The PDK used here is ASAP7 with modified .lib files: the timing, capacitance and power values were changed, while the .lef, .gds and wire RC files are unchanged. All results below are for the modified .lib, and differ from what the original PDK gives.

**src/rtl/pwm_spi_multichannel_pkg.sv**
```systemverilog
// Shared constants for the SPI-programmed multichannel PWM block:
// register map, frame length and the SPI frame layout.
package pwm_spi_pkg;

    localparam int FRAME_BITS = 16;

    localparam logic [6:0] OUT_EN_BASE   = 7'h00;
    localparam logic [6:0] PWM_EN_BASE   = 7'h08;
    localparam logic [6:0] DUTY_BASE     = 7'h10;
    localparam logic [6:0] PRESCALE_ADDR = 7'h60;

    // Bit counter saturates one past a full frame so long frames stay distinguishable.
    localparam int               BIT_CNT_W   = 5;
    localparam logic [BIT_CNT_W-1:0] BIT_CNT_SAT = 5'd17;
    localparam logic [BIT_CNT_W-1:0] BIT_CNT_ONE = 5'd1;

    // One SPI frame as received, MSB first.
    typedef struct packed {
        logic       wr;
        logic [6:0] addr;
        logic [7:0] data;
    } spi_frame_t;

endpackage

```
**src/rtl/pwm_spi_multichannel_spi.sv**
```systemverilog
// Write-only SPI (mode 0) slave sampled in the system clock domain.
// Synchronises sclk/copi/ncs, shifts bits on synchronised sclk rising edges
// and emits a one-cycle write strobe when a frame of exactly FRAME_BITS bits
// with the write flag set closes.
module spi_write_slave
    import pwm_spi_pkg::*;
#(
    parameter int SYNC_STAGES = 2
) (
    input  logic       clk,
    input  logic       rst_n,
    input  logic       sclk,
    input  logic       copi,
    input  logic       ncs,
    output logic       busy,
    output logic       wr_valid,
    output logic [6:0] wr_addr,
    output logic [7:0] wr_data
);

    logic [SYNC_STAGES-1:0] sclk_sync_q, copi_sync_q, ncs_sync_q;
    logic                   sclk_prev_q, ncs_prev_q;
    logic [BIT_CNT_W-1:0]   bit_cnt_q, bit_cnt_d;
    spi_frame_t             shift_q, shift_d;
    logic                   wr_valid_q, wr_valid_d;
    logic [6:0]             wr_addr_q, wr_addr_d;
    logic [7:0]             wr_data_q, wr_data_d;

    logic sclk_s, copi_s, ncs_s, sclk_rise, ncs_rise;

    assign sclk_s    = sclk_sync_q[SYNC_STAGES-1];
    assign copi_s    = copi_sync_q[SYNC_STAGES-1];
    assign ncs_s     = ncs_sync_q[SYNC_STAGES-1];
    assign sclk_rise = sclk_s & ~sclk_prev_q;
    assign ncs_rise  = ncs_s & ~ncs_prev_q;

    // Synchronisers and edge-detect history; ncs idles high so reset it high.
    always_ff @(posedge clk or negedge rst_n) begin
        if (!rst_n) begin
            sclk_sync_q <= '0;
            copi_sync_q <= '0;
            ncs_sync_q  <= '1;
            sclk_prev_q <= 1'b0;
            ncs_prev_q  <= 1'b1;
        end else begin
            sclk_sync_q <= {sclk_sync_q[SYNC_STAGES-2:0], sclk};
            copi_sync_q <= {copi_sync_q[SYNC_STAGES-2:0], copi};
            ncs_sync_q  <= {ncs_sync_q[SYNC_STAGES-2:0], ncs};
            sclk_prev_q <= sclk_s;
            ncs_prev_q  <= ncs_s;
        end
    end

    // Shift/count while selected; qualify and latch the frame when ncs deasserts.
    always_comb begin
        bit_cnt_d  = bit_cnt_q;
        shift_d    = shift_q;
        wr_valid_d = 1'b0;
        wr_addr_d  = wr_addr_q;
        wr_data_d  = wr_data_q;
        if (ncs_s) begin
            // Holding the count at zero while deselected also restarts it on the next ncs fall.
            bit_cnt_d = '0;
            if (ncs_rise && (bit_cnt_q == BIT_CNT_W'(FRAME_BITS)) && shift_q.wr) begin
                wr_valid_d = 1'b1;
                wr_addr_d  = shift_q.addr;
                wr_data_d  = shift_q.data;
            end
        end else if (sclk_rise) begin
            shift_d = spi_frame_t'({shift_q[FRAME_BITS-2:0], copi_s});
            if (bit_cnt_q != BIT_CNT_SAT) begin
                bit_cnt_d = bit_cnt_q + BIT_CNT_ONE;
            end
        end
    end

    // Frame state and write strobe registers.
    always_ff @(posedge clk or negedge rst_n) begin
        if (!rst_n) begin
            bit_cnt_q  <= '0;
            shift_q    <= '0;
            wr_valid_q <= 1'b0;
            wr_addr_q  <= '0;
            wr_data_q  <= '0;
        end else begin
            bit_cnt_q  <= bit_cnt_d;
            shift_q    <= shift_d;
            wr_valid_q <= wr_valid_d;
            wr_addr_q  <= wr_addr_d;
            wr_data_q  <= wr_data_d;
        end
    end

    assign busy     = ~ncs_s;
    assign wr_valid = wr_valid_q;
    assign wr_addr  = wr_addr_q;
    assign wr_data  = wr_data_q;

endmodule

```
**src/rtl/pwm_spi_multichannel.sv**
```systemverilog
// Multichannel PWM driven by an SPI write-only register bank.
// Holds per-channel OUT_EN/PWM_EN/DUTY, a shared prescaler, the 8-bit period
// counter and one comparator per channel.
// Build option: define PWM_SHADOW_EN to double-buffer DUTY so new values only
// take effect at the period wrap (glitch-free); otherwise writes apply next clk.
module pwm_spi_multichannel
    import pwm_spi_pkg::*;
#(
    parameter int         NUM_CH       = 16,
    parameter int         SYNC_STAGES  = 2,
    parameter logic [7:0] PRESCALE_RST = 8'h00
) (
    input  logic              clk,
    input  logic              rst_n,
    input  logic              sclk,
    input  logic              copi,
    input  logic              ncs,
    output logic [NUM_CH-1:0] ch_out,
    output logic              busy
);

    logic       wr_valid;
    logic [6:0] wr_addr;
    logic [7:0] wr_data;

    spi_write_slave #(
        .SYNC_STAGES(SYNC_STAGES)
    ) u_spi (
        .clk     (clk),
        .rst_n   (rst_n),
        .sclk    (sclk),
        .copi    (copi),
        .ncs     (ncs),
        .busy    (busy),
        .wr_valid(wr_valid),
        .wr_addr (wr_addr),
        .wr_data (wr_data)
    );

    logic [NUM_CH-1:0] out_en_q, out_en_d;
    logic [NUM_CH-1:0] pwm_en_q, pwm_en_d;
    logic [7:0]        duty_act_q [NUM_CH];
    logic [7:0]        duty_act_d [NUM_CH];
    logic [7:0]        prescale_q, prescale_d;
    logic [7:0]        pre_cnt_q, pre_cnt_d;
    logic [7:0]        cnt_q, cnt_d;
    logic [NUM_CH-1:0] ch_out_q, ch_out_d;
    logic [NUM_CH-1:0] pwm;
    logic              tick;

    assign tick = (pre_cnt_q == prescale_q);

`ifdef PWM_SHADOW_EN
    logic [7:0] duty_shd_q [NUM_CH];
    logic [7:0] duty_shd_d [NUM_CH];
    logic       wrap;

    assign wrap = tick && (cnt_q == 8'hFF);
`endif

    // Register-bank decode plus prescale/period counter next state.
    always_comb begin
        out_en_d   = out_en_q;
        pwm_en_d   = pwm_en_q;
        duty_act_d = duty_act_q;
        prescale_d = prescale_q;
        pre_cnt_d  = tick ? 8'd0 : pre_cnt_q + 8'd1;
        cnt_d      = tick ? cnt_q + 8'd1 : cnt_q;
`ifdef PWM_SHADOW_EN
        duty_shd_d = duty_shd_q;
        // Wrap loads the shadow as it was before any same-cycle write.
        if (wrap) begin
            duty_act_d = duty_shd_q;
        end
`endif
        if (wr_valid) begin
            for (int i = 0; i < NUM_CH; i++) begin
                if (wr_addr == OUT_EN_BASE + 7'(i / 8)) begin
                    out_en_d[i] = wr_data[i % 8];
                end
                if (wr_addr == PWM_EN_BASE + 7'(i / 8)) begin
                    pwm_en_d[i] = wr_data[i % 8];
                end
                if (wr_addr == DUTY_BASE + 7'(i)) begin
`ifdef PWM_SHADOW_EN
                    duty_shd_d[i] = wr_data;
`else
                    duty_act_d[i] = wr_data;
`endif
                end
            end
            if (wr_addr == PRESCALE_ADDR) begin
                prescale_d = wr_data;
                pre_cnt_d  = 8'd0;
            end
        end
    end

    // Per-channel comparators; full-scale duty forces a constant high.
    for (genvar g = 0; g < NUM_CH; g++) begin : g_ch
        assign pwm[g] = (duty_act_q[g] == 8'hFF) ? 1'b1 : (cnt_q < duty_act_q[g]);
    end

    // Output gating: disabled -> 0, enabled without PWM -> 1, else PWM.
    always_comb begin
        ch_out_d = out_en_q & (~pwm_en_q | pwm);
    end

    // Register bank, counters and registered channel outputs.
    always_ff @(posedge clk or negedge rst_n) begin
        if (!rst_n) begin
            out_en_q   <= '0;
            pwm_en_q   <= '0;
            prescale_q <= PRESCALE_RST;
            pre_cnt_q  <= '0;
            cnt_q      <= '0;
            ch_out_q   <= '0;
            for (int i = 0; i < NUM_CH; i++) begin
                duty_act_q[i] <= '0;
            end
        end else begin
            out_en_q   <= out_en_d;
            pwm_en_q   <= pwm_en_d;
            prescale_q <= prescale_d;
            pre_cnt_q  <= pre_cnt_d;
            cnt_q      <= cnt_d;
            ch_out_q   <= ch_out_d;
            duty_act_q <= duty_act_d;
        end
    end

`ifdef PWM_SHADOW_EN
    // Shadow duty registers.
    always_ff @(posedge clk or negedge rst_n) begin
        if (!rst_n) begin
            for (int i = 0; i < NUM_CH; i++) begin
                duty_shd_q[i] <= '0;
            end
        end else begin
            duty_shd_q <= duty_shd_d;
        end
    end
`endif

    assign ch_out = ch_out_q;

endmodule

```
**config.mk**
```make
export PLATFORM = asap7
export DESIGN_NAME = pwm_spi_multichannel
export DESIGN_NICKNAME = d
export VERILOG_FILES = /design/src/rtl/pwm_spi_multichannel_pkg.sv /design/src/rtl/pwm_spi_multichannel_spi.sv /design/src/rtl/pwm_spi_multichannel.sv
export SDC_FILE = /design/constraint.sdc
export NUM_CORES = 1
export LEC_CHECK = 0
export ABC_AREA = 0
export BUFFER_PORTS_ARGS = -buffer_cell BUFx4_ASAP7_75t_R
export CORE_ASPECT_RATIO = 1.4
export CORE_MARGIN = 1.5
export CORE_UTILIZATION = 60
export CORNER = TC
export DETAILED_ROUTE_END_ITERATION = 16
export GPL_TIMING_DRIVEN = 0
export PLACE_DENSITY = 0.79
export SLEW_MARGIN = 5
export SYNTH_ARGS = -nofsm -noshare
export SYNTH_HDL_FRONTEND = slang
export SYNTH_HIERARCHICAL = 1
export SYNTH_MINIMUM_KEEP_SIZE = 0
export SYNTH_SLANG_ARGS = --single-unit
export TC_NLDM_LIB_FILES = /design/modified/asap7sc7p5t_AO_RVT_TT_nldm_211120.lib /design/modified/asap7sc7p5t_INVBUF_RVT_TT_nldm_220122.lib /design/modified/asap7sc7p5t_OA_RVT_TT_nldm_211120.lib /design/modified/asap7sc7p5t_SIMPLE_RVT_TT_nldm_211120.lib /design/modified/asap7sc7p5t_SEQ_RVT_TT_nldm_220123.lib
```
**constraint.sdc**
```tcl
# times in ps, capacitances in fF
create_clock -name clk -period 600 [get_ports clk]
set_clock_uncertainty 10 [all_clocks]
set_input_delay 120 -clock clk [delete_from_list [all_inputs] [get_ports clk]]
set_output_delay 120 -clock clk [all_outputs]
set_load 5 [all_outputs]
```
**asap7_excerpts/config.mk**
```make
# From asap7/config.mk (excerpt)
# The design's config.mk overrides what is set with ?=.
export DONT_USE_CELLS          = *x1p*_ASAP7* *xp*_ASAP7*
export DONT_USE_CELLS          += SDF* ICG*
export PLACE_DENSITY ?= 0.60
export MIN_ROUTING_LAYER       ?= M2
export MIN_CLK_ROUTING_LAYER   ?= M4
export MAX_ROUTING_LAYER       ?= M7
```
**asap7_excerpts/tech.lef**
```lef
# From asap7/lef/asap7_tech_1x_201209.lef (excerpt)
LAYER M2
  TYPE ROUTING ;
  DIRECTION HORIZONTAL ;
  WIDTH 0.018 ;
  PITCH 0.045 0.036 ;
END M2
LAYER M3
  TYPE ROUTING ;
  DIRECTION VERTICAL ;
  PITCH 0.036 ;
  WIDTH 0.018 ;
END M3
LAYER M4
  TYPE ROUTING ;
  DIRECTION HORIZONTAL ;
  PITCH 0.048 ;
  WIDTH 0.024 ;
END M4
LAYER M5
  TYPE ROUTING ;
  DIRECTION VERTICAL ;
  PITCH 0.048 ;
  WIDTH 0.024 ;
END M5
LAYER M6
  TYPE ROUTING ;
  DIRECTION HORIZONTAL ;
  PITCH 0.064 ;
  WIDTH 0.032 ;
END M6
LAYER M7
  TYPE ROUTING ;
  DIRECTION VERTICAL ;
  PITCH 0.064 ;
  WIDTH 0.032 ;
  TYPE ROUTING ;
  DIRECTION VERTICAL ;
END M7
# From asap7/lef/asap7sc7p5t_28_R_1x_220121a.lef (excerpt)
SITE asap7sc7p5t
  CLASS CORE ;
  SIZE 0.054 BY 0.270 ;
END asap7sc7p5t
```
**asap7_excerpts/setRC.tcl**
```tcl
# From asap7/setRC.tcl (excerpt)
# Resistance in kohm and capacitance in fF, per um of wire. Final timing uses extracted values instead.
set_layer_rc -layer M2 -resistance 4.62311E-02 -capacitance 1.84542E-01
set_layer_rc -layer M3 -resistance 3.63251E-02 -capacitance 1.53955E-01
set_layer_rc -layer M4 -resistance 2.03083E-02 -capacitance 1.89434E-01
set_layer_rc -layer M5 -resistance 1.93005E-02 -capacitance 1.71593E-01
set_layer_rc -layer M6 -resistance 1.18619E-02 -capacitance 1.76146E-01
set_layer_rc -layer M7 -resistance 1.25311E-02 -capacitance 1.47030E-01
set_wire_rc -signal -resistance 3.23151E-02 -capacitance 1.73323E-01
set_wire_rc -clock -resistance 5.13971E-02 -capacitance 1.44549E-01
```
**asap7_excerpts/modified/cells.lib**
```liberty
/* modified .lib (not the original values) */
/* Excerpt of the modified library that the flow read. It holds, for a selection of cell families,
   the type with the most instances after synthesis of the first run. Some cells of the worst setup
   path after layout of the first run are included. Some of that path's arcs have their delay table,
   with only the index points near the path's slews and loads. Further tables are examples, with
   their first few index points only. Units and nominal conditions, the same in each file, are given
   once. Everything else is left out. */
/* /design/modified/asap7sc7p5t_AO_RVT_TT_nldm_211120.lib (modified) */
library (asap7sc7p5t_AO_RVT_TT_nldm_211120) {
  delay_model : table_lookup;
  capacitive_load_unit (1,ff);
  leakage_power_unit : "1pW";
  time_unit : "1ps";
  voltage_unit : "1V";
  input_threshold_pct_fall : 50;
  input_threshold_pct_rise : 50;
  nom_voltage : 0.7;
  output_threshold_pct_fall : 50;
  output_threshold_pct_rise : 50;
  slew_lower_threshold_pct_fall : 10;
  slew_lower_threshold_pct_rise : 10;
  slew_upper_threshold_pct_fall : 90;
  slew_upper_threshold_pct_rise : 90;
  lu_table_template (delay_template_7x7_x1) {
    variable_1 : input_net_transition;
    variable_2 : total_output_net_capacitance;
  }
  cell (AO21x1_ASAP7_75t_R) {
    area : 0.08748;
    leakage_power () {
      value : 58.2398;
    }
    pin (Y) {
      direction : output;
      function : "(A1 * A2) + (B)";
      max_capacitance : 46.08;
      timing () {
        related_pin : "A1";
        timing_sense : positive_unate;
        timing_type : combinational;
        cell_rise (delay_template_7x7_x1) {
          index_1 ("5, 10, 20");
          index_2 ("0.72, 1.44, 2.88");
          values ( \
            "15.6505, 18.7223, 24.3041", \
            "16.6904, 19.7607, 25.3374", \
            "18.6007, 21.6742, 27.2622" \
          );
        }
      }
    }
    pin (A1) {
      direction : input;
      capacitance : 0.472621;
      rise_capacitance : 0.472621;
      fall_capacitance : 0.465357;
    }
    pin (A2) {
      direction : input;
      capacitance : 0.484517;
      rise_capacitance : 0.484517;
      fall_capacitance : 0.484168;
    }
    pin (B) {
      direction : input;
      capacitance : 0.485126;
      rise_capacitance : 0.479833;
      fall_capacitance : 0.485126;
    }
  }
}
/* /design/modified/asap7sc7p5t_INVBUF_RVT_TT_nldm_220122.lib (modified) */
library (asap7sc7p5t_INVBUF_RVT_TT_nldm_211120) {
  lu_table_template (delay_template_7x7_x1) {
    variable_1 : input_net_transition;
    variable_2 : total_output_net_capacitance;
  }
  cell (BUFx2_ASAP7_75t_R) {
    area : 0.0729;
    leakage_power () {
      value : 143.247;
    }
    pin (Y) {
      direction : output;
      function : "A";
      max_capacitance : 92.16;
    }
    pin (A) {
      direction : input;
      capacitance : 0.464823;
      rise_capacitance : 0.464823;
      fall_capacitance : 0.46478;
    }
  }
  cell (BUFx4_ASAP7_75t_R) {
    area : 0.10206;
    pin (Y) {
      direction : output;
      function : "A";
      max_capacitance : 184.32;
      timing () {
        related_pin : "A";
        timing_sense : positive_unate;
        timing_type : combinational;
        cell_rise (delay_template_7x7_x1) {
          index_1 ("10, 20");
          index_2 ("2.88, 5.76");
          values ( \
            "20.073, 23.2273", \
            "22.8919, 25.9005" \
          );
        }
      }
    }
    pin (A) {
      direction : input;
      capacitance : 0.468713;
      rise_capacitance : 0.468713;
      fall_capacitance : 0.468577;
    }
  }
  cell (INVx1_ASAP7_75t_R) {
    area : 0.04374;
    leakage_power () {
      value : 52.182;
    }
    pin (Y) {
      direction : output;
      function : "!A";
      max_capacitance : 46.08;
      timing () {
        related_pin : "A";
        timing_sense : negative_unate;
        timing_type : combinational;
        cell_rise (delay_template_7x7_x1) {
          index_1 ("10, 20, 40");
          index_2 ("0.72, 1.44");
          values ( \
            "6.87249, 9.17656", \
            "9.15863, 12.0622", \
            "12.395, 16.3519" \
          );
        }
      }
    }
    pin (A) {
      direction : input;
      capacitance : 0.675722;
      rise_capacitance : 0.675722;
      fall_capacitance : 0.675415;
    }
  }
}
/* /design/modified/asap7sc7p5t_OA_RVT_TT_nldm_211120.lib (modified) */
library (asap7sc7p5t_OA_RVT_TT_nldm_211120) {
  lu_table_template (delay_template_7x7_x1) {
    variable_1 : input_net_transition;
    variable_2 : total_output_net_capacitance;
  }
  power_lut_template (power_template_7x7_x1) {
    variable_1 : input_transition_time;
    variable_2 : total_output_net_capacitance;
  }
  cell (OA21x2_ASAP7_75t_R) {
    area : 0.10206;
    leakage_power () {
      value : 138.701;
    }
    pin (Y) {
      direction : output;
      function : "(A1 * B) + (A2 * B)";
      max_capacitance : 92.16;
      timing () {
        related_pin : "A1";
        timing_sense : positive_unate;
        timing_type : combinational;
        cell_rise (delay_template_7x7_x1) {
          index_1 ("5, 10, 20");
          index_2 ("1.44, 2.88");
          values ( \
            "21.8763, 25.7012", \
            "23.4537, 27.276", \
            "26.8869, 30.6512" \
          );
        }
      }
      internal_power () {
        related_pin : "B";
        when : "(!A1 * A2)";
        rise_power (power_template_7x7_x1) {
          index_1 ("5, 10, 20");
          index_2 ("1.44, 2.88, 5.76");
          values ( \
            "0.152752, 0.160134, 0.167623", \
            "0.149496, 0.156655, 0.164336", \
            "0.145816, 0.14913, 0.157472" \
          );
        }
      }
    }
    pin (A1) {
      direction : input;
      capacitance : 0.565778;
      rise_capacitance : 0.558088;
      fall_capacitance : 0.565778;
    }
    pin (A2) {
      direction : input;
      capacitance : 0.596589;
      rise_capacitance : 0.595602;
      fall_capacitance : 0.596589;
    }
    pin (B) {
      direction : input;
      capacitance : 0.584107;
      rise_capacitance : 0.584107;
      fall_capacitance : 0.576413;
    }
  }
}
/* /design/modified/asap7sc7p5t_SIMPLE_RVT_TT_nldm_211120.lib (modified) */
library (asap7sc7p5t_SIMPLE_RVT_TT_nldm_211120) {
  lu_table_template (delay_template_7x7_x1) {
    variable_1 : input_net_transition;
    variable_2 : total_output_net_capacitance;
  }
  power_lut_template (power_template_7x7_x1) {
    variable_1 : input_transition_time;
    variable_2 : total_output_net_capacitance;
  }
  cell (AND3x1_ASAP7_75t_R) {
    area : 0.08748;
    leakage_power () {
      value : 55.418;
    }
    pin (Y) {
      direction : output;
      function : "(A * B * C)";
      max_capacitance : 46.08;
      timing () {
        related_pin : "A";
        timing_sense : positive_unate;
        timing_type : combinational;
        cell_rise (delay_template_7x7_x1) {
          index_1 ("5, 10, 20");
          index_2 ("0.72, 1.44");
          values ( \
            "16.4274, 19.2642", \
            "17.3993, 20.2715", \
            "19.5488, 22.3385" \
          );
        }
      }
    }
    pin (A) {
      direction : input;
      capacitance : 0.760784;
      rise_capacitance : 0.759942;
      fall_capacitance : 0.760784;
    }
    pin (B) {
      direction : input;
      capacitance : 0.713389;
      rise_capacitance : 0.713389;
      fall_capacitance : 0.69802;
    }
    pin (C) {
      direction : input;
      capacitance : 0.712454;
      rise_capacitance : 0.712454;
      fall_capacitance : 0.695667;
    }
  }
  cell (NAND2x1_ASAP7_75t_R) {
    area : 0.08748;
    leakage_power () {
      value : 66.6019;
    }
    pin (Y) {
      direction : output;
      function : "(!A) + (!B)";
      max_capacitance : 46.08;
      timing () {
        related_pin : "A";
        timing_sense : negative_unate;
        timing_type : combinational;
        cell_rise (delay_template_7x7_x1) {
          index_1 ("5, 10");
          index_2 ("0.72, 1.44");
          values ( \
            "8.30168, 10.673", \
            "9.674, 12.1232" \
          );
        }
      }
      internal_power () {
        related_pin : "B";
        rise_power (power_template_7x7_x1) {
          index_1 ("5, 10");
          index_2 ("0.72, 1.44");
          values ( \
            "0.224918, 0.233865", \
            "0.21607, 0.22308" \
          );
        }
      }
    }
    pin (A) {
      direction : input;
      capacitance : 1.01989;
      rise_capacitance : 1.01989;
      fall_capacitance : 0.98259;
    }
    pin (B) {
      direction : input;
      capacitance : 1.02004;
      rise_capacitance : 1.01851;
      fall_capacitance : 1.02004;
    }
  }
  cell (NOR2x1_ASAP7_75t_R) {
    area : 0.08748;
    leakage_power () {
      value : 63.1884;
    }
    pin (Y) {
      direction : output;
      function : "(!A * !B)";
      max_capacitance : 46.08;
      timing () {
        related_pin : "A";
        timing_sense : negative_unate;
        timing_type : combinational;
        cell_rise (delay_template_7x7_x1) {
          index_1 ("5, 10");
          index_2 ("0.72, 1.44, 2.88");
          values ( \
            "5.88756, 7.66735, 11.1736", \
            "6.84139, 8.63524, 12.1597" \
          );
        }
      }
    }
    pin (A) {
      direction : input;
      capacitance : 0.881197;
      rise_capacitance : 0.848094;
      fall_capacitance : 0.881197;
    }
    pin (B) {
      direction : input;
      capacitance : 0.895118;
      rise_capacitance : 0.895118;
      fall_capacitance : 0.892945;
    }
  }
  cell (OR3x1_ASAP7_75t_R) {
    area : 0.08748;
    leakage_power () {
      value : 80.0171;
    }
    pin (Y) {
      direction : output;
      function : "(A) + (B) + (C)";
      max_capacitance : 46.08;
      timing () {
        related_pin : "A";
        timing_sense : positive_unate;
        timing_type : combinational;
        cell_rise (delay_template_7x7_x1) {
          index_1 ("5, 10");
          index_2 ("0.72, 1.44");
          values ( \
            "9.31329, 11.4555", \
            "10.4863, 12.6244" \
          );
        }
      }
    }
    pin (A) {
      direction : input;
      capacitance : 0.609254;
      rise_capacitance : 0.609254;
      fall_capacitance : 0.607094;
    }
    pin (B) {
      direction : input;
      capacitance : 0.569654;
      rise_capacitance : 0.557995;
      fall_capacitance : 0.569654;
    }
    pin (C) {
      direction : input;
      capacitance : 0.569948;
      rise_capacitance : 0.557202;
      fall_capacitance : 0.569948;
    }
  }
  cell (TIEHIx1_ASAP7_75t_R) {
    area : 0.04374;
    leakage_power () {
      value : 0.675161;
    }
    pin (H) {
      direction : output;
      function : "1";
    }
  }
  cell (XNOR2x2_ASAP7_75t_R) {
    area : 0.16038;
    leakage_power () {
      value : 255.46;
    }
    pin (Y) {
      direction : output;
      function : "(A * B) + (!A * !B)";
      max_capacitance : 92.16;
      timing () {
        related_pin : "A";
        timing_sense : positive_unate;
        timing_type : combinational;
        when : "B";
        cell_rise (delay_template_7x7_x1) {
          index_1 ("5, 10");
          index_2 ("1.44, 2.88, 5.76");
          values ( \
            "18.5456, 21.6754, 27.0504", \
            "19.5234, 22.6529, 28.0289" \
          );
        }
      }
    }
    pin (A) {
      direction : input;
      capacitance : 1.13801;
      rise_capacitance : 1.13302;
      fall_capacitance : 1.13801;
    }
    pin (B) {
      direction : input;
      capacitance : 1.10021;
      rise_capacitance : 1.10021;
      fall_capacitance : 0.977851;
    }
  }
}
/* /design/modified/asap7sc7p5t_SEQ_RVT_TT_nldm_220123.lib (modified) */
library (asap7sc7p5t_SEQ_RVT_TT_nldm_220123) {
  lu_table_template (delay_template_7x7) {
    variable_1 : input_net_transition;
    variable_2 : total_output_net_capacitance;
  }
  power_lut_template (passive_power_template_7x1) {
    variable_1 : input_transition_time;
  }
  cell (DFFASRHQNx1_ASAP7_75t_R) {
    area : 0.37908;
    leakage_power () {
      value : 158.705;
    }
    pin (QN) {
      direction : output;
      function : "IQN";
      max_capacitance : 46.08;
      timing () {
        related_pin : "CLK";
        timing_sense : non_unate;
        timing_type : rising_edge;
        cell_fall (delay_template_7x7) {
          index_1 ("5, 10, 20, 40");
          index_2 ("0.72, 1.44");
          values ( \
            "48.6542, 54.0637", \
            "50.2459, 55.6678", \
            "53.3682, 58.7917", \
            "58.6302, 64.0602" \
          );
        }
      }
    }
    pin (CLK) {
      direction : input;
      capacitance : 0.541592;
      rise_capacitance : 0.541592;
      fall_capacitance : 0.539482;
      internal_power () {
        when : "(!D * !RESETN * !SETN * !QN)";
        rise_power (passive_power_template_7x1) {
          index_1 ("5, 10");
          values ( \
            "0.288375, 0.285237" \
          );
        }
      }
    }
    pin (D) {
      direction : input;
      capacitance : 0.657164;
      rise_capacitance : 0.657164;
      fall_capacitance : 0.653743;
    }
    pin (RESETN) {
      direction : input;
      capacitance : 0.865554;
      rise_capacitance : 0.865554;
      fall_capacitance : 0.862669;
    }
    pin (SETN) {
      direction : input;
      capacitance : 1.26296;
      rise_capacitance : 1.26037;
      fall_capacitance : 1.26296;
    }
    ff (IQN,IQNN) {
      clear : "!SETN";
      clocked_on : "CLK";
      next_state : "!D";
      preset : "!RESETN";
    }
  }
}
```
# results with the modified .lib
Yosys cells after proc, flatten, opt, wreduce, memory -nomap -nowiden:

Index checks and enable logic that the tools add are counted.

* register bits after elaboration: 245
* logic and storage cells: 155
* input port bits: 5
* output and inout port bits: 17

* add/sub/neg operators: 3
* bitwise gates (word level): 8
* order comparisons: 16
* mux-type cells: 24
* reductions and logical operators: 29
* equal/unequal tests: 39

Operators with widths (count)
* == test 8 bit (second input constant): 16
* < comparator 8 bit: 16
* == test 7 x 5 -> 1 bit (second input constant): 16
* AND reduction 2 bit: 24
* two-way mux 8 bit: 3
* two-way mux 1 bit: 18
* adder 8 x 1 -> 8 bit (second input constant): 2
* AND 16 bit: 1
* NOT 16 bit: 1
* OR 16 bit: 1
* two-way mux 5 bit: 3
* == test 7 x 4 -> 1 bit (second input constant): 2
* == test 8 bit: 1
* == test 7 x 1 -> 1 bit (second input constant): 1
* == test 7 bit (second input constant): 1
* logical NOT 7 bit: 1
* adder 5 x 1 -> 5 bit (second input constant): 1
* == test 5 bit (second input constant): 1
* != test 5 bit (second input constant): 1
* nonzero test 2 bit: 2
* NOT 1 bit: 3
* AND 1 bit: 2
* logical AND 1 bit: 2

Depth between registers and ports, before layout:

Gate-level depths: netlist of the first run.

* depth in word-level cells: 6
* depth in mapped cells: 10
* mapped depth without buffers: 6

By module:

The synthesis of the first run kept the hierarchy.

By module, submodules not included
* pwm_spi_multichannel: cells each 1138, times used 1, area an instance 169.259 µm², sequential area each 75.816 µm²
* spi_write_slave: cells each 160, times used 1, area an instance 27.600 µm², sequential area each 17.059 µm²

Worst setup path before layout of the first run:

OpenSTA, ideal clock, no wires.

* kind: register to register
* start point: reg u_spi.wr_addr_q[0] (netlist: u_spi/wr_addr[0])
* end point: reg out_en_q[14]
* stages on the path, launching flop included: 9
* buffers on the path: 2
* arrival: 228.9 ps
* path slack: 343.5 ps
* period minus slack after synthesis: 256.5 ps
* cell sequence: DFFASRHQNx1 INVx1 INVx2 OR4x1 OR5x1 BUFx3 BUFx6f NAND2x1 OA21x2

* cells in the longest elaborated chain, start to end: 2

Ends and longest elaborated chain
* from (decl): line pwm_spi_multichannel_spi.sv:26 `logic [6:0] wr_addr_q, wr_addr_d;`
* from (signal assigned): line pwm_spi_multichannel_spi.sv:89 `wr_addr_q <= wr_addr_d;`
* == test 7 x 1 -> 1 bit: line pwm_spi_multichannel.sv:78 `if (wr_addr == OUT_EN_BASE + 7'(i / 8)) begin`
* AND reduction 2 bit (no line)
* to (signal assigned): line pwm_spi_multichannel.sv:122 `out_en_q <= out_en_d;`
* to (decl): line pwm_spi_multichannel.sv:40 `logic [NUM_CH-1:0] out_en_q, out_en_d;`

No other way between the ends.
A chain may end at the register's enable or synchronous reset.

Worst setup path after layout of the first run:

* start point: reg ch_out_q[14] (netlist: ch_out[14])
* end point: out ch_out[14]

RTL lines
* from (decl): line pwm_spi_multichannel.sv:47 `logic [NUM_CH-1:0] ch_out_q, ch_out_d;`
* from (signal assigned): line pwm_spi_multichannel.sv:127 `ch_out_q <= ch_out_d;`
* to (decl): line pwm_spi_multichannel.sv:18 `output logic [NUM_CH-1:0] ch_out,`

No word-level cell between the ends.

The excerpt's cells in the synthesized netlist of the first run:

Instances and area
* DFFASRHQNx1: count 245, area of all instances 92.875 µm²
* OA21x2: count 179, area of all instances 18.269 µm²
* NAND2x1: count 125, area of all instances 10.935 µm²
* AO21x1: count 106, area of all instances 9.273 µm²
* INVx1: count 76, area of all instances 3.324 µm²
* BUFx2: count 59, area of all instances 4.301 µm²
* NOR2x1: count 46, area of all instances 4.024 µm²
* AND3x1: count 41, area of all instances 3.587 µm²
* XNOR2x2: count 37, area of all instances 5.934 µm²
* OR3x1: count 35, area of all instances 3.062 µm²
* TIEHIx1: count 2, area of all instances 0.087 µm²
* types not in the excerpt (29): count 347, area of all instances 41.188 µm²
* all cells: count 1298, area of all instances 196.859 µm²

Cell delays on the worst setup path of the routed design of the first run:

Loads are pin plus wire capacitance. Wire resistance can move a delay away from a plain table lookup.

* kind: register to output
* clock arrival at the launching flip-flop: 72.4 ps

Arc by arc
* DFFASRHQNx1: pins CLK -> QN, edges rise -> fall, wire delay to the input 0.0 ps, input transition 12.0 ps, load capacitance 1.36 fF, cell delay 55.6 ps, arrival at the output 128.0 ps
* INVx1: pins A -> Y, edges fall -> rise, wire delay to the input 0.2 ps, input transition 25.0 ps, load capacitance 0.63 fF, cell delay 9.5 ps, arrival at the output 137.8 ps
* BUFx4: pins A -> Y, edges rise -> rise, wire delay to the input 0.1 ps, input transition 10.1 ps, load capacitance 5.21 fF, cell delay 22.4 ps, arrival at the output 160.2 ps

* arrival: 160.8 ps
* data required time: 470.0 ps
* path slack: 309.2 ps

# results with the modified .lib
==> run_results.csv, run 1 <==
group,metric,value,unit
logic_synthesis,synthesis.area,197,µm²
critical_path,critPathArrivalTime,161,ps
final_layout,final_layout_size_suffix_gt1_share,32.2,%
timing,slew_headroom,39.3,%
timing,drv_slew,0,
die,pin_count,22,
timing,post-route-min-period,291,ps
logic_synthesis,synth_top_area_cell,"DFFASRHQNx1",
power,power_frac_seq,40.2,%
critical_path,crit_type,"reg -> out",
cts,cts.htree.levels,2,
logic_synthesis,syn_area_per_cell,0.152,µm²
drt,first_iter_violations,394,
power,vdd_ir_drop_max,0.00237,V
final_layout,antenna_cells,0,
grt,grt_pass1_wl,6770,µm
cts,cts_tree,"done",
timing,period_share,48.5,%
drt,first_pass_iters,4,
logic_synthesis,synth_flop_cell,"DFFASRHQNx1",
worst_hold_path,hp-class,"reg -> reg",
critical_path,path_cells,"INVx1 -> BUFx4",
logic_synthesis,synth_seq_cells,245,
die,core_region_area,322,µm²
power,powerDensity,3610,nW/µm²
logic_synthesis,synthDistinctLibCells,40,
logic_synthesis,synth_warnings,33,
critical_path,slowest_stage,"DFFASRHQNx1",
timing,finalSetupViolations,0,
timing,hold_viol_final,0,
drt,drt-total-wl,4510,µm
logic_synthesis,ys_seq_area_share,47.2,%
place,dp_cells,1721,
final_layout,nNetsFinal,1607,
drt,drc_errors,0,
place,place_area,215,µm²
cts,cts_sinks,245,
timing,finalSetupTns,0,ps
logic_synthesis,yosysMostFrequentCell,"DFFASRHQNx1",
power,p_leak,0.145,µW
critical_path,path_max_fanout,1,
cts,numCtsBuffers,35,
drt,ant_nets,0,
run_status,outcome,"finished clean",
final_layout,nFillCells,1700,
critical_path,worstPathRequired,470,ps
cts,cts_setup_buffers,0,
power,switchingPower,230,µW
timing,max_clock_freq,3440,MHz
critical_path,slowest_delay,56,ps
grt,grt_use_total,12.0,%
logic_synthesis,synthCells,1298,
drt,num_vias,13904,
cts,clkSlewWorstSetupHoldPaths,12,ps
final_layout,area_delta_synth_final,13.6,%
place,place.gp.congestion,0.604,
timing,rsz0062_at_grt,"false",
cts,cts_hold_buf,0,
cts,post_cts_resized,0,
grt,grt_pass1_vias,12076,
power,switching_share,28.5,%
die,row_count,78,
power,clockPowerShare,55.1,%
cts,clockBufferDepth,3,
cts,clock_latency,73,ps
logic_synthesis,synth.top_cell.area_share,47.2,%
timing,whs,31.9,ps
final_layout,design_area,224,µm²
die,initial_utilization,61.2,%
critical_path,critPathLaunchType,"flop",
place,place_hpwl,3080,µm
drt,wire_per_inst,2.53,µm
drt,vias_per_cell,7.81,
critical_path,endpoint_kind,"primary output",
grt,grt_max_degree,74,
die,die_area,447,µm²
place,port_buffers,21,
grt,grt_overflow,0,
logic_synthesis,ys_async_sr_fraction,100,%
power,combinationalPowerShare,4.7,%
final_layout,instances_no_fill,1780,
logic_synthesis,synth_top_cells_by_count,"245 x DFFASRHQNx1, 179 x OA21x2, 125 x NAND2x1",
die,die_y,24.4,µm
cts,root_buffer,"BUFx4",
logic_synthesis,netlist_top_cells_area,"DFFASRHQNx1 47%, OA21x2 9.3%, NAND2x1 5.6%",
power,cellInternalPower,578,µW
power,report.power.total,808,µW
job,max-cap-violations,0,
timing,worstMarginPinSlew,194,ps
die,die_w,18.3,µm
-- path summary, 6_finish.rpt --
check                                                endpoint  slack (ps)  cells after the start                     startpoint
max in group asynchronous          u_spi/ncs_prev_q$_DFF_PN1_         391                      2                          rst_n
worst max register to register           ch_out[10]$_DFF_PN0_         310                      7           cnt_q[3]$_DFFE_PN0P_
min in group asynchronous          duty_act_q[80]$_DFFE_PN0P_          33                      1                          rst_n
worst min register to register  u_spi/ncs_sync_q[1]$_DFF_PN1_          32                      1  u_spi/ncs_sync_q[0]$_DFF_PN1_
worst max-delay path                               ch_out[14]         309                      2           ch_out[14]$_DFF_PN0_
worst min-delay path            u_spi/ncs_sync_q[1]$_DFF_PN1_          32                      1  u_spi/ncs_sync_q[0]$_DFF_PN1_
-- per-layer routing --
metal / GRT usage, % / wire length, µm / vias to the layer above
M1: - / - / 4891
M6: 0 / 0 / 0
M7: 0 / 0 / -
M3: 27.1 / 2450 / 1044
M2: 26.2 / 1360 / 7867
M4: 2.04 / 581 / 100
M5: 2.49 / 119 / 2
-- power groups by stage --
stage	clock [µW]	sequential [µW]	combinational [µW]
after global placement	0	331	35.2
final	445	325	38.2
after detailed placement	0	331	37.6
after floorplan	0	330	23.3
after CTS	446	325	37.7
after global routing	465	325	40.8
-- critical path: cells and delay by family, from the launching register on --
family   cells  cell delay, ps
flops        1              56
buf+inv      2              32
-- per-stage QoR --
stage               utilization, %  worst slack [ps]
detailed placement            66.9               313
CTS                           69.5               307
finish                        69.5               309
global route                  69.5               302
global placement              66.5               158
floorplan                        -               343
-- layout make-up --
type	count	area (µm²)	area share [%]
Buffer	94	8.56	3.83
Clock buffer	53	8.15	3.64
Clock inverter	6	0.394	0.176
Inverter	82	3.75	1.67
Multi-Input combinational cell	875	91.6	40.9
Sequential cell	245	92.9	41.5
Tap cell	156	4.55	2.03
Tie cell	245	10.7	4.79
Timing Repair Buffer	24	3.15	1.41
-- registers in the layout, summed over array words and instances (netlist names) --
register	cells
duty_act_q	128
ch_out	16
out_en_q	16
pwm_en_q	16
u_spi/shift_q	16
cnt_q	8
pre_cnt_q	8
prescale_q	8
u_spi/wr_data	8
u_spi/wr_addr	7
u_spi/bit_cnt_q	5
u_spi/copi_sync_q	2
u_spi/ncs_sync_q	2
u_spi/sclk_sync_q	2
u_spi/ncs_prev_q	1
u_spi/sclk_prev_q	1
u_spi/wr_valid	1
-- kinds of logic after synthesis --
group	Yosys count	share of synthesized area, %
AO/OA/AOI/OAI	445	24.7
AND/OR/NAND/NOR	379	17.6
flip-flops	245	47.2
buffers and inverters	176	6.25
XOR/XNOR	51	4.24
other	2	0.0444
-- placed cells by master (no fill, tap or decap), types with 28 or more instances in the layout --
cell         instances
BUFx3               31
INVx1               76
AOI21x1             47
NAND2x1            125
AND2x2              30
NOR2x1              46
OR2x2               34
OA211x2             30
BUFx2               59
OR4x1               28
AND3x1              41
AO21x1             106
XNOR2x2             37
OA21x2             179
TIEHIx1            245
BUFx8               30
DFFASRHQNx1        245
OR3x1               35
No activity file was read; power rests on OpenSTA's default activity.
==> inputs of run 2 (changes only) <==
--- a/config.mk
+++ b/config.mk
@@ -9,11 +9,11 @@
 export BUFFER_PORTS_ARGS = -buffer_cell BUFx4_ASAP7_75t_R
 export CORE_ASPECT_RATIO = 1.4
 export CORE_MARGIN = 1.5
-export CORE_UTILIZATION = 60
+export CORE_UTILIZATION = 57
 export CORNER = TC
 export DETAILED_ROUTE_END_ITERATION = 16
 export GPL_TIMING_DRIVEN = 0
-export PLACE_DENSITY = 0.79
+export PLACE_DENSITY = 0.78
 export SLEW_MARGIN = 5
 export SYNTH_ARGS = -nofsm -noshare
 export SYNTH_HDL_FRONTEND = slang
==> constraint.sdc (replaced) <==
# times in ps, capacitances in fF
create_clock -name clk -period 250 [get_ports clk]
set_clock_uncertainty 10 [all_clocks]
set_input_delay 50 -clock clk [delete_from_list [all_inputs] [get_ports clk]]
set_output_delay 50 -clock clk [all_outputs]
set_load 5 [all_outputs]
# results with the modified .lib
==> run 2 against run 1 <==
  * The flow now finishes with violations (setup timing)
  * Core utilization fell by 0.89 points
  * Register-to-register slack got worse by 320 ps
  * Largest cell class is now multi-input combinational cells
  * Worst hold slack got worse by 30 ps
  * Clock power rose by 130%
  * First-iteration DRC count fell by 23%
  * Combinational power rose by 150%
  * Cell area rose by 3.8%
  * Global-route usage fell by 0.45 points
  * Routed wire length rose by 2.4%
==> run_results.csv, run 2 (same netlist as run 1, synthesis figures left out) <==
group,metric,value,unit
die,die_y,25.0,µm
final_layout,design_area,232,µm²
final_layout,antenna_cells,0,
drt,drt-total-wl,4620,µm
timing,period_share,103,%
drt,drc_errors,0,
power,powerDensity,8160,nW/µm²
place,dp_cells,1725,
cts,root_buffer,"BUFx8",
final_layout,largest_reg_flops,128,
final_layout,final_layout_size_suffix_gt1_share,35.7,%
grt,grt_overflow,0,
cts,cts_tree,"done",
final_layout,layout_common_cells,"245 x DFFASRHQNx1, 245 x TIEHIx1, 179 x OA21x2",
job,max-cap-violations,0,
timing,post-route-min-period,258,ps
final_layout,largest-register,"duty_act_q",
drt,ant_nets,0,
drt,num_vias,14060,
run_status,outcome,"complete, but fails checks",
critical_path,r2r_end,"duty_act_q[106]$_DFFE_PN0P_",
cts,cts_sinks,245,
place,place_hpwl,3100,µm
cts,numCtsBuffers,17,
timing,finalSetupTns,-102,ps
cts,clkSlewWorstSetupHoldPaths,12,ps
die,initial_utilization,58.2,%
drt,first_pass_iters,4,
timing,worstMarginPinSlew,217,ps
cts,cts.htree.levels,1,
timing,rsz0062_at_grt,"true",
drt,wl_m4,594,µm
power,p_leak,0.169,µW
die,pin_count,22,
grt,grt_max_degree,72,
drt,wl_m2,1380,µm
cts,clockBufferDepth,3,
worst_hold_path,hp-class,"in -> async",
timing,finalSetupViolations,26,
run_status,violations,"setup timing",
power,report.power.total,1890,µW
die,die_area,467,µm²
timing,whs,2.00,ps
timing,hold_viol_final,0,
final_layout,nNetsFinal,1650,
die,die_w,18.7,µm
die,core_region_area,338,µm²
grt,grt_pass1_vias,12220,
drt,vias_per_cell,7.75,
timing,setup_slack,-8.45,ps
cts,clock_latency,66,ps
critical_path,worstPathRequired,285,ps
drt,first_iter_violations,305,
timing,drv_slew,0,
critical_path,critPathArrivalTime,294,ps
place,place_area,216,µm²
die,row_count,80,
critical_path,endpoint_kind,"flop",
place,place.gp.congestion,0.597,
final_layout,area_delta_synth_final,17.9,%
critical_path,rrSetupSlack,-8,ps
timing,slew_headroom,32.2,%
drt,wire_per_inst,2.54,µm
timing,max_clock_freq,3870,MHz
critical_path,r2r-start,"u_spi/wr_addr[1]$_DFFE_PN0P_",
power,vdd_ir_drop_max,0.0107,V
critical_path,path_max_fanout,6,
critical_path,crit_start,"u_spi/wr_addr[1]$_DFFE_PN0P_",
critical_path,rr_worst_depth,10,
critical_path,crit_type,"reg -> reg",
drt,wl_m3,2510,µm
grt,grt_pass1_wl,6800,µm
critical_path,critPathLaunchType,"flop",
final_layout,instances_no_fill,1815,
place,port_buffers,21,
grt,grt_use_total,11.5,%
[run 2: changes by cell type in the layout (fill, tap and decap cells not counted), sizes merged]
cell,previous run,this run
INV,88,86
BUF,171,204
[run 2: final cells by class]
| type | count | area [µm²] |
|---|---|---|
| Multi-Input combinational cell | 875 | 93.4 |
| Fill cell | 1689 | 106 |
| Buffer | 82 | 8.98 |
| Timing Repair Buffer | 97 | 10.5 |
| Tie cell | 245 | 10.7 |
| Clock buffer | 25 | 6.65 |
| Sequential cell | 245 | 92.9 |
| Inverter | 82 | 3.92 |
| Clock inverter | 4 | 0.437 |
| Tap cell | 160 | 4.67 |
[run 2: worst max-delay path, cell delays in order, from the launching register on]
cell and delay [ps]:
DFFASRHQNx1 56, INVx1 11, BUFx6f 15, INVx3 5, OR5x1 33, BUFx6f 16
OR4x1 30, BUFx6f 18, BUFx6f 15, NAND2x2 7, OA21x2 23
[run 2: layer usage]
| layer | vias up | part of all wire [%] | global-route usage [%] |
|---|---|---|---|
| M5 | 8 | 2.8 | 2.72 |
| M1 | 4961 | - | - |
| M7 | - | 0.13 | 0.144 |
| M6 | 2 | 0.065 | 0 |
| M3 | 1038 | 54 | 25.7 |
| M2 | 7941 | 30 | 25.4 |
| M4 | 110 | 13 | 2.06 |
[run 2: power by group]
part / switching [µW] / total (µW) / internal, µW
combinational: 72.8 / 93.6 / 20.7
sequential: 21.9 / 778 / 756
clock: 465 / 1020 / 558
total: 560 / 1890 / 1330
[run 2: repair_timing]
action,4_1_cts,5_1_grt
setup buffers,26,34
endpoints found under the setup margin,139,122
endpoints found under the hold margin,53,0
gates cloned,0,4
resized for setup,44,68
hold buffers,9,0
pin swaps,6,16
[run 2: stage by stage]
stage | setup WS [ps] | util (%)
finish | -8.45 | 68.6
global route | -16.4 | 68.6
CTS | -8.34 | 67.1
detailed placement | -39.1 | 63.7
global placement | -111 | 63.4
floorplan | -2.19 | -
[run 2: worst max-delay path by stage]
stage          slack (ps)                             to  cells past startpoint
3_5_place_dp          -39           ch_out[10]$_DFF_PN0_                      7
4_1_cts                -8    duty_act_q[110]$_DFFE_PN0P_                     10
2_1_floorplan          -2    duty_act_q[110]$_DFFE_PN0P_                     10
3_3_place_gp         -111  u_spi/ncs_sync_q[0]$_DFF_PN1_                      1
5_1_grt               -16    duty_act_q[110]$_DFFE_PN0P_                     10
6_report               -8    duty_act_q[106]$_DFFE_PN0P_                     10
==> inputs of run 3 (changes only) <==
--- a/config.mk
+++ b/config.mk
@@ -5,15 +5,17 @@
 export SDC_FILE = /design/constraint.sdc
 export NUM_CORES = 1
 export LEC_CHECK = 0
-export ABC_AREA = 0
+export ABC_AREA = 1
 export BUFFER_PORTS_ARGS = -buffer_cell BUFx4_ASAP7_75t_R
 export CORE_ASPECT_RATIO = 1.4
 export CORE_MARGIN = 1.5
-export CORE_UTILIZATION = 57
+export CORE_UTILIZATION = 58
 export CORNER = TC
+export CTS_CLUSTER_DIAMETER = 25
 export DETAILED_ROUTE_END_ITERATION = 16
+export GPL_ROUTABILITY_DRIVEN = 0
 export GPL_TIMING_DRIVEN = 0
-export PLACE_DENSITY = 0.78
+export PLACE_DENSITY = 0.79
 export SLEW_MARGIN = 5
 export SYNTH_ARGS = -nofsm -noshare
 export SYNTH_HDL_FRONTEND = slang
# results with the modified .lib
==> run 3 against run 2 <==
  * Register-to-register slack better by 21 ps
  * Routed wire length shrank 0.30%
  * Critical path type unchanged
  * First-iteration DRC count is 16% lower
  * Combinational power is 14% higher
  * Count of clock-buffer cells in the layout fell by 2
  * Flip-flop and latch count did not move
  * Sequential power fell by 6.2%
  * The flow now finishes without violations
  * Synthesized cell count is 40% higher
  * Via count rose by 5.2%
  * Fmax up 9.0%
==> run_results.csv, run 3 <==
group,metric,value,unit
cts,cts_setup_buffers,0,
power,cellInternalPower,1210,µW
drt,wire_per_inst,2.01,µm
power,p_leak,0.170,µW
logic_synthesis,synth_flop_cell,"DFFASRHQNx1",
final_layout,largest_reg_flops,128,
timing,post-route-min-period,237,ps
final_layout,layout_commonest_cell,"NOR2x1",
cts,clockBufferDepth,3,
logic_synthesis,synth_warnings,33,
run_status,outcome,"finished clean",
drt,first_iter_violations,257,
power,clockPowerShare,51.9,%
place,place_hpwl,3310,µm
grt,grt_pass1_vias,13837,
power,vdd_ir_drop_max,0.00443,V
final_layout,instances_no_fill,2291,
die,die_area,534,µm²
die,pin_count,22,
timing,hold_viol_final,0,
critical_path,worstPathRequired,286,ps
drt,vias_per_cell,6.46,
drt,num_vias,14792,
place,place_area,253,µm²
die,row_count,87,
critical_path,cp_num_buf_inv,2,
cts,cts.htree.levels,1,
critical_path,path_max_fanout,10,
final_layout,layout_common_cells,"669 x NOR2x1, 278 x INVx1, 245 x DFFASRHQNx1, 245 x TIEHIx1, 95 x AO21x1",
cts,cts_sinks,245,
logic_synthesis,synthCells,1816,
timing,period_share,94.8,%
cts,cts_tree,"done",
logic_synthesis,synth_top_cells_by_count,"669 x NOR2x1, 278 x INVx1, 245 x DFFASRHQNx1",
power,powerDensity,6710,nW/µm²
grt,grt_use_total,10.6,%
logic_synthesis,yosysMostFrequentCell,"NOR2x1",
timing,drv_slew,0,
final_layout,largest-register,"duty_act_q",
final_layout,antenna_cells,0,
timing,slew_headroom,38.8,%
grt,grt_pass1_wl,7170,µm
power,power_frac_seq,41.9,%
power,switching_share,30.5,%
job,max-cap-violations,0,
logic_synthesis,syn_area_per_cell,0.129,µm²
critical_path,slowest_delay,66,ps
logic_synthesis,ys_seq_area_share,39.7,%
drt,first_pass_iters,4,
worst_hold_path,hp-class,"in -> async",
drt,drt-total-wl,4610,µm
critical_path,path_cells,"INVx2 -> BUFx2 -> NOR2x1 -> NOR2x1 -> NOR2x1 -> NOR2x1 -> NOR2x1 -> NOR2x1 -> NOR2x1 -> NOR2x1 -> NOR2x1",
place,port_buffers,21,
die,core_region_area,398,µm²
logic_synthesis,synthDistinctLibCells,31,
die,die_y,26.8,µm
timing,max_clock_freq,4220,MHz
drt,ant_nets,0,
critical_path,crit_family,"buffers and inverters",
place,dp_cells,2256,
cts,clock_latency,67,ps
die,die_w,20.0,µm
logic_synthesis,ys_async_sr_fraction,100,%
logic_synthesis,synthesis.area,234,µm²
logic_synthesis,synth_top_area_cell,"DFFASRHQNx1",
final_layout,final_layout_size_suffix_gt1_share,16.3,%
cts,clkSlewWorstSetupHoldPaths,14,ps
die,initial_utilization,58.7,%
critical_path,crit_top_cell,"NOR2x1",
final_layout,design_area,260,µm²
grt,grt_overflow,0,
power,combinationalPowerShare,6.1,%
power,switchingPower,531,µW
cts,numCtsBuffers,17,
final_layout,nNetsFinal,2116,
grt,grt_max_degree,94,
critical_path,crit_type,"reg -> reg",
logic_synthesis,synth.top_cell.area_share,39.7,%
drt,drc_errors,0,
critical_path,slowest_stage,"DFFASRHQNx1",
timing,finalSetupViolations,0,
cts,post_cts_resized,0,
final_layout,area_delta_synth_final,10.9,%
critical_path,critPathArrivalTime,273,ps
critical_path,critPathLaunchType,"flop",
cts,cts_hold_buf,9,
critical_path,endpoint_kind,"flop",
cts,root_buffer,"BUFx8",
logic_synthesis,netlist_top_cells_area,"DFFASRHQNx1 40%, NOR2x1 25%, INVx1 5.2%",
timing,rsz0062_at_grt,"false",
logic_synthesis,synth_seq_cells,245,
timing,worstMarginPinSlew,196,ps
run 3: per-layer routing:
metal / vias to the layer above / track usage [%] / wire [µm]
M4: 78 / 1.20 / 420
M7: - / 0 / 0
M6: 0 / 0 / 0
M3: 799 / 25.3 / 2580
M5: 0 / 1.82 / 96
M1: 5742 / - / -
M2: 8173 / 22.3 / 1510
run 3: logic make-up (layout without fill, tap and decap cells):
kind of cell    count (synthesis)  in the layout  share of synthesized area (%)
xor+xnor                       63             63                           4.32
flops                         245            245                           39.7
other cells                     2            245                         0.0374
compound gates                170            170                           7.28
simple gates                  965            965                           38.9
buf+inv                       355            413                           8.89
fa+ha+maj                      16             16                          0.898
run 3: stage by stage:
| stage | hold slack, ps | setup WS [ps] | util, % | setup TNS, ps | total power (µW) |
|---|---|---|---|---|---|
| after floorplan | 15.2 | 37.2 | - | 0 | 812 |
| after global placement | 33.3 | -109 | 63.2 | -5581 | 843 |
| after detailed placement | 34.2 | 19.6 | 63.4 | 0 | 848 |
| after CTS | 2.08 | 12.5 | 65.1 | 0 | 1750 |
| after global routing | 0.0248 | 7.41 | 65.2 | 0 | 1790 |
| final | 4.17 | 13.0 | 65.2 | 0 | 1740 |
run 3: worst min-delay path: cells and delay by family:
family	cells	cell delay (ps)
buffers and inverters	3	42
run 3: worst paths after layout:
kind                                          startpoint                             end  slack (ps)  depth (start not counted)
min in group clk                                    sclk  u_spi/sclk_sync_q[0]$_DFF_PN0_           5                          3
setup reg to reg                    cnt_q[0]$_DFFE_PN0P_             ch_out[7]$_DFF_PN0_          13                         11
hold / removal                                     rst_n      duty_act_q[21]$_DFFE_PN0P_           4                          3
max in group asynchronous                          rst_n       duty_act_q[3]$_DFFE_PN0P_          84                          5
setup / recovery                    cnt_q[0]$_DFFE_PN0P_             ch_out[7]$_DFF_PN0_          13                         11
hold reg to reg            u_spi/ncs_sync_q[0]$_DFF_PN1_   u_spi/ncs_sync_q[1]$_DFF_PN1_          32                          1
run 3: cell type report:
| cell class | instances | area (µm²) |
|---|---|---|
| Buffer | 63 | 7.80 |
| Fill cell | 2163 | 139 |
| Timing Repair Buffer | 33 | 3.82 |
| Tap cell | 174 | 5.07 |
| Tie cell | 245 | 10.7 |
| Inverter | 292 | 13.0 |
| Multi-Input combinational cell | 1214 | 120 |
| Sequential cell | 245 | 92.9 |
| Clock inverter | 2 | 0.423 |
| Clock buffer | 23 | 5.66 |
run 3: power by group through the flow:
stage | registers [µW] | logic [µW] | clock network (µW)
detailed placement | 745 | 103 | 0
floorplan | 745 | 67.3 | 0
finish | 730 | 107 | 904
global placement | 745 | 97.5 | 0
CTS | 731 | 106 | 911
global route | 730 | 115 | 945
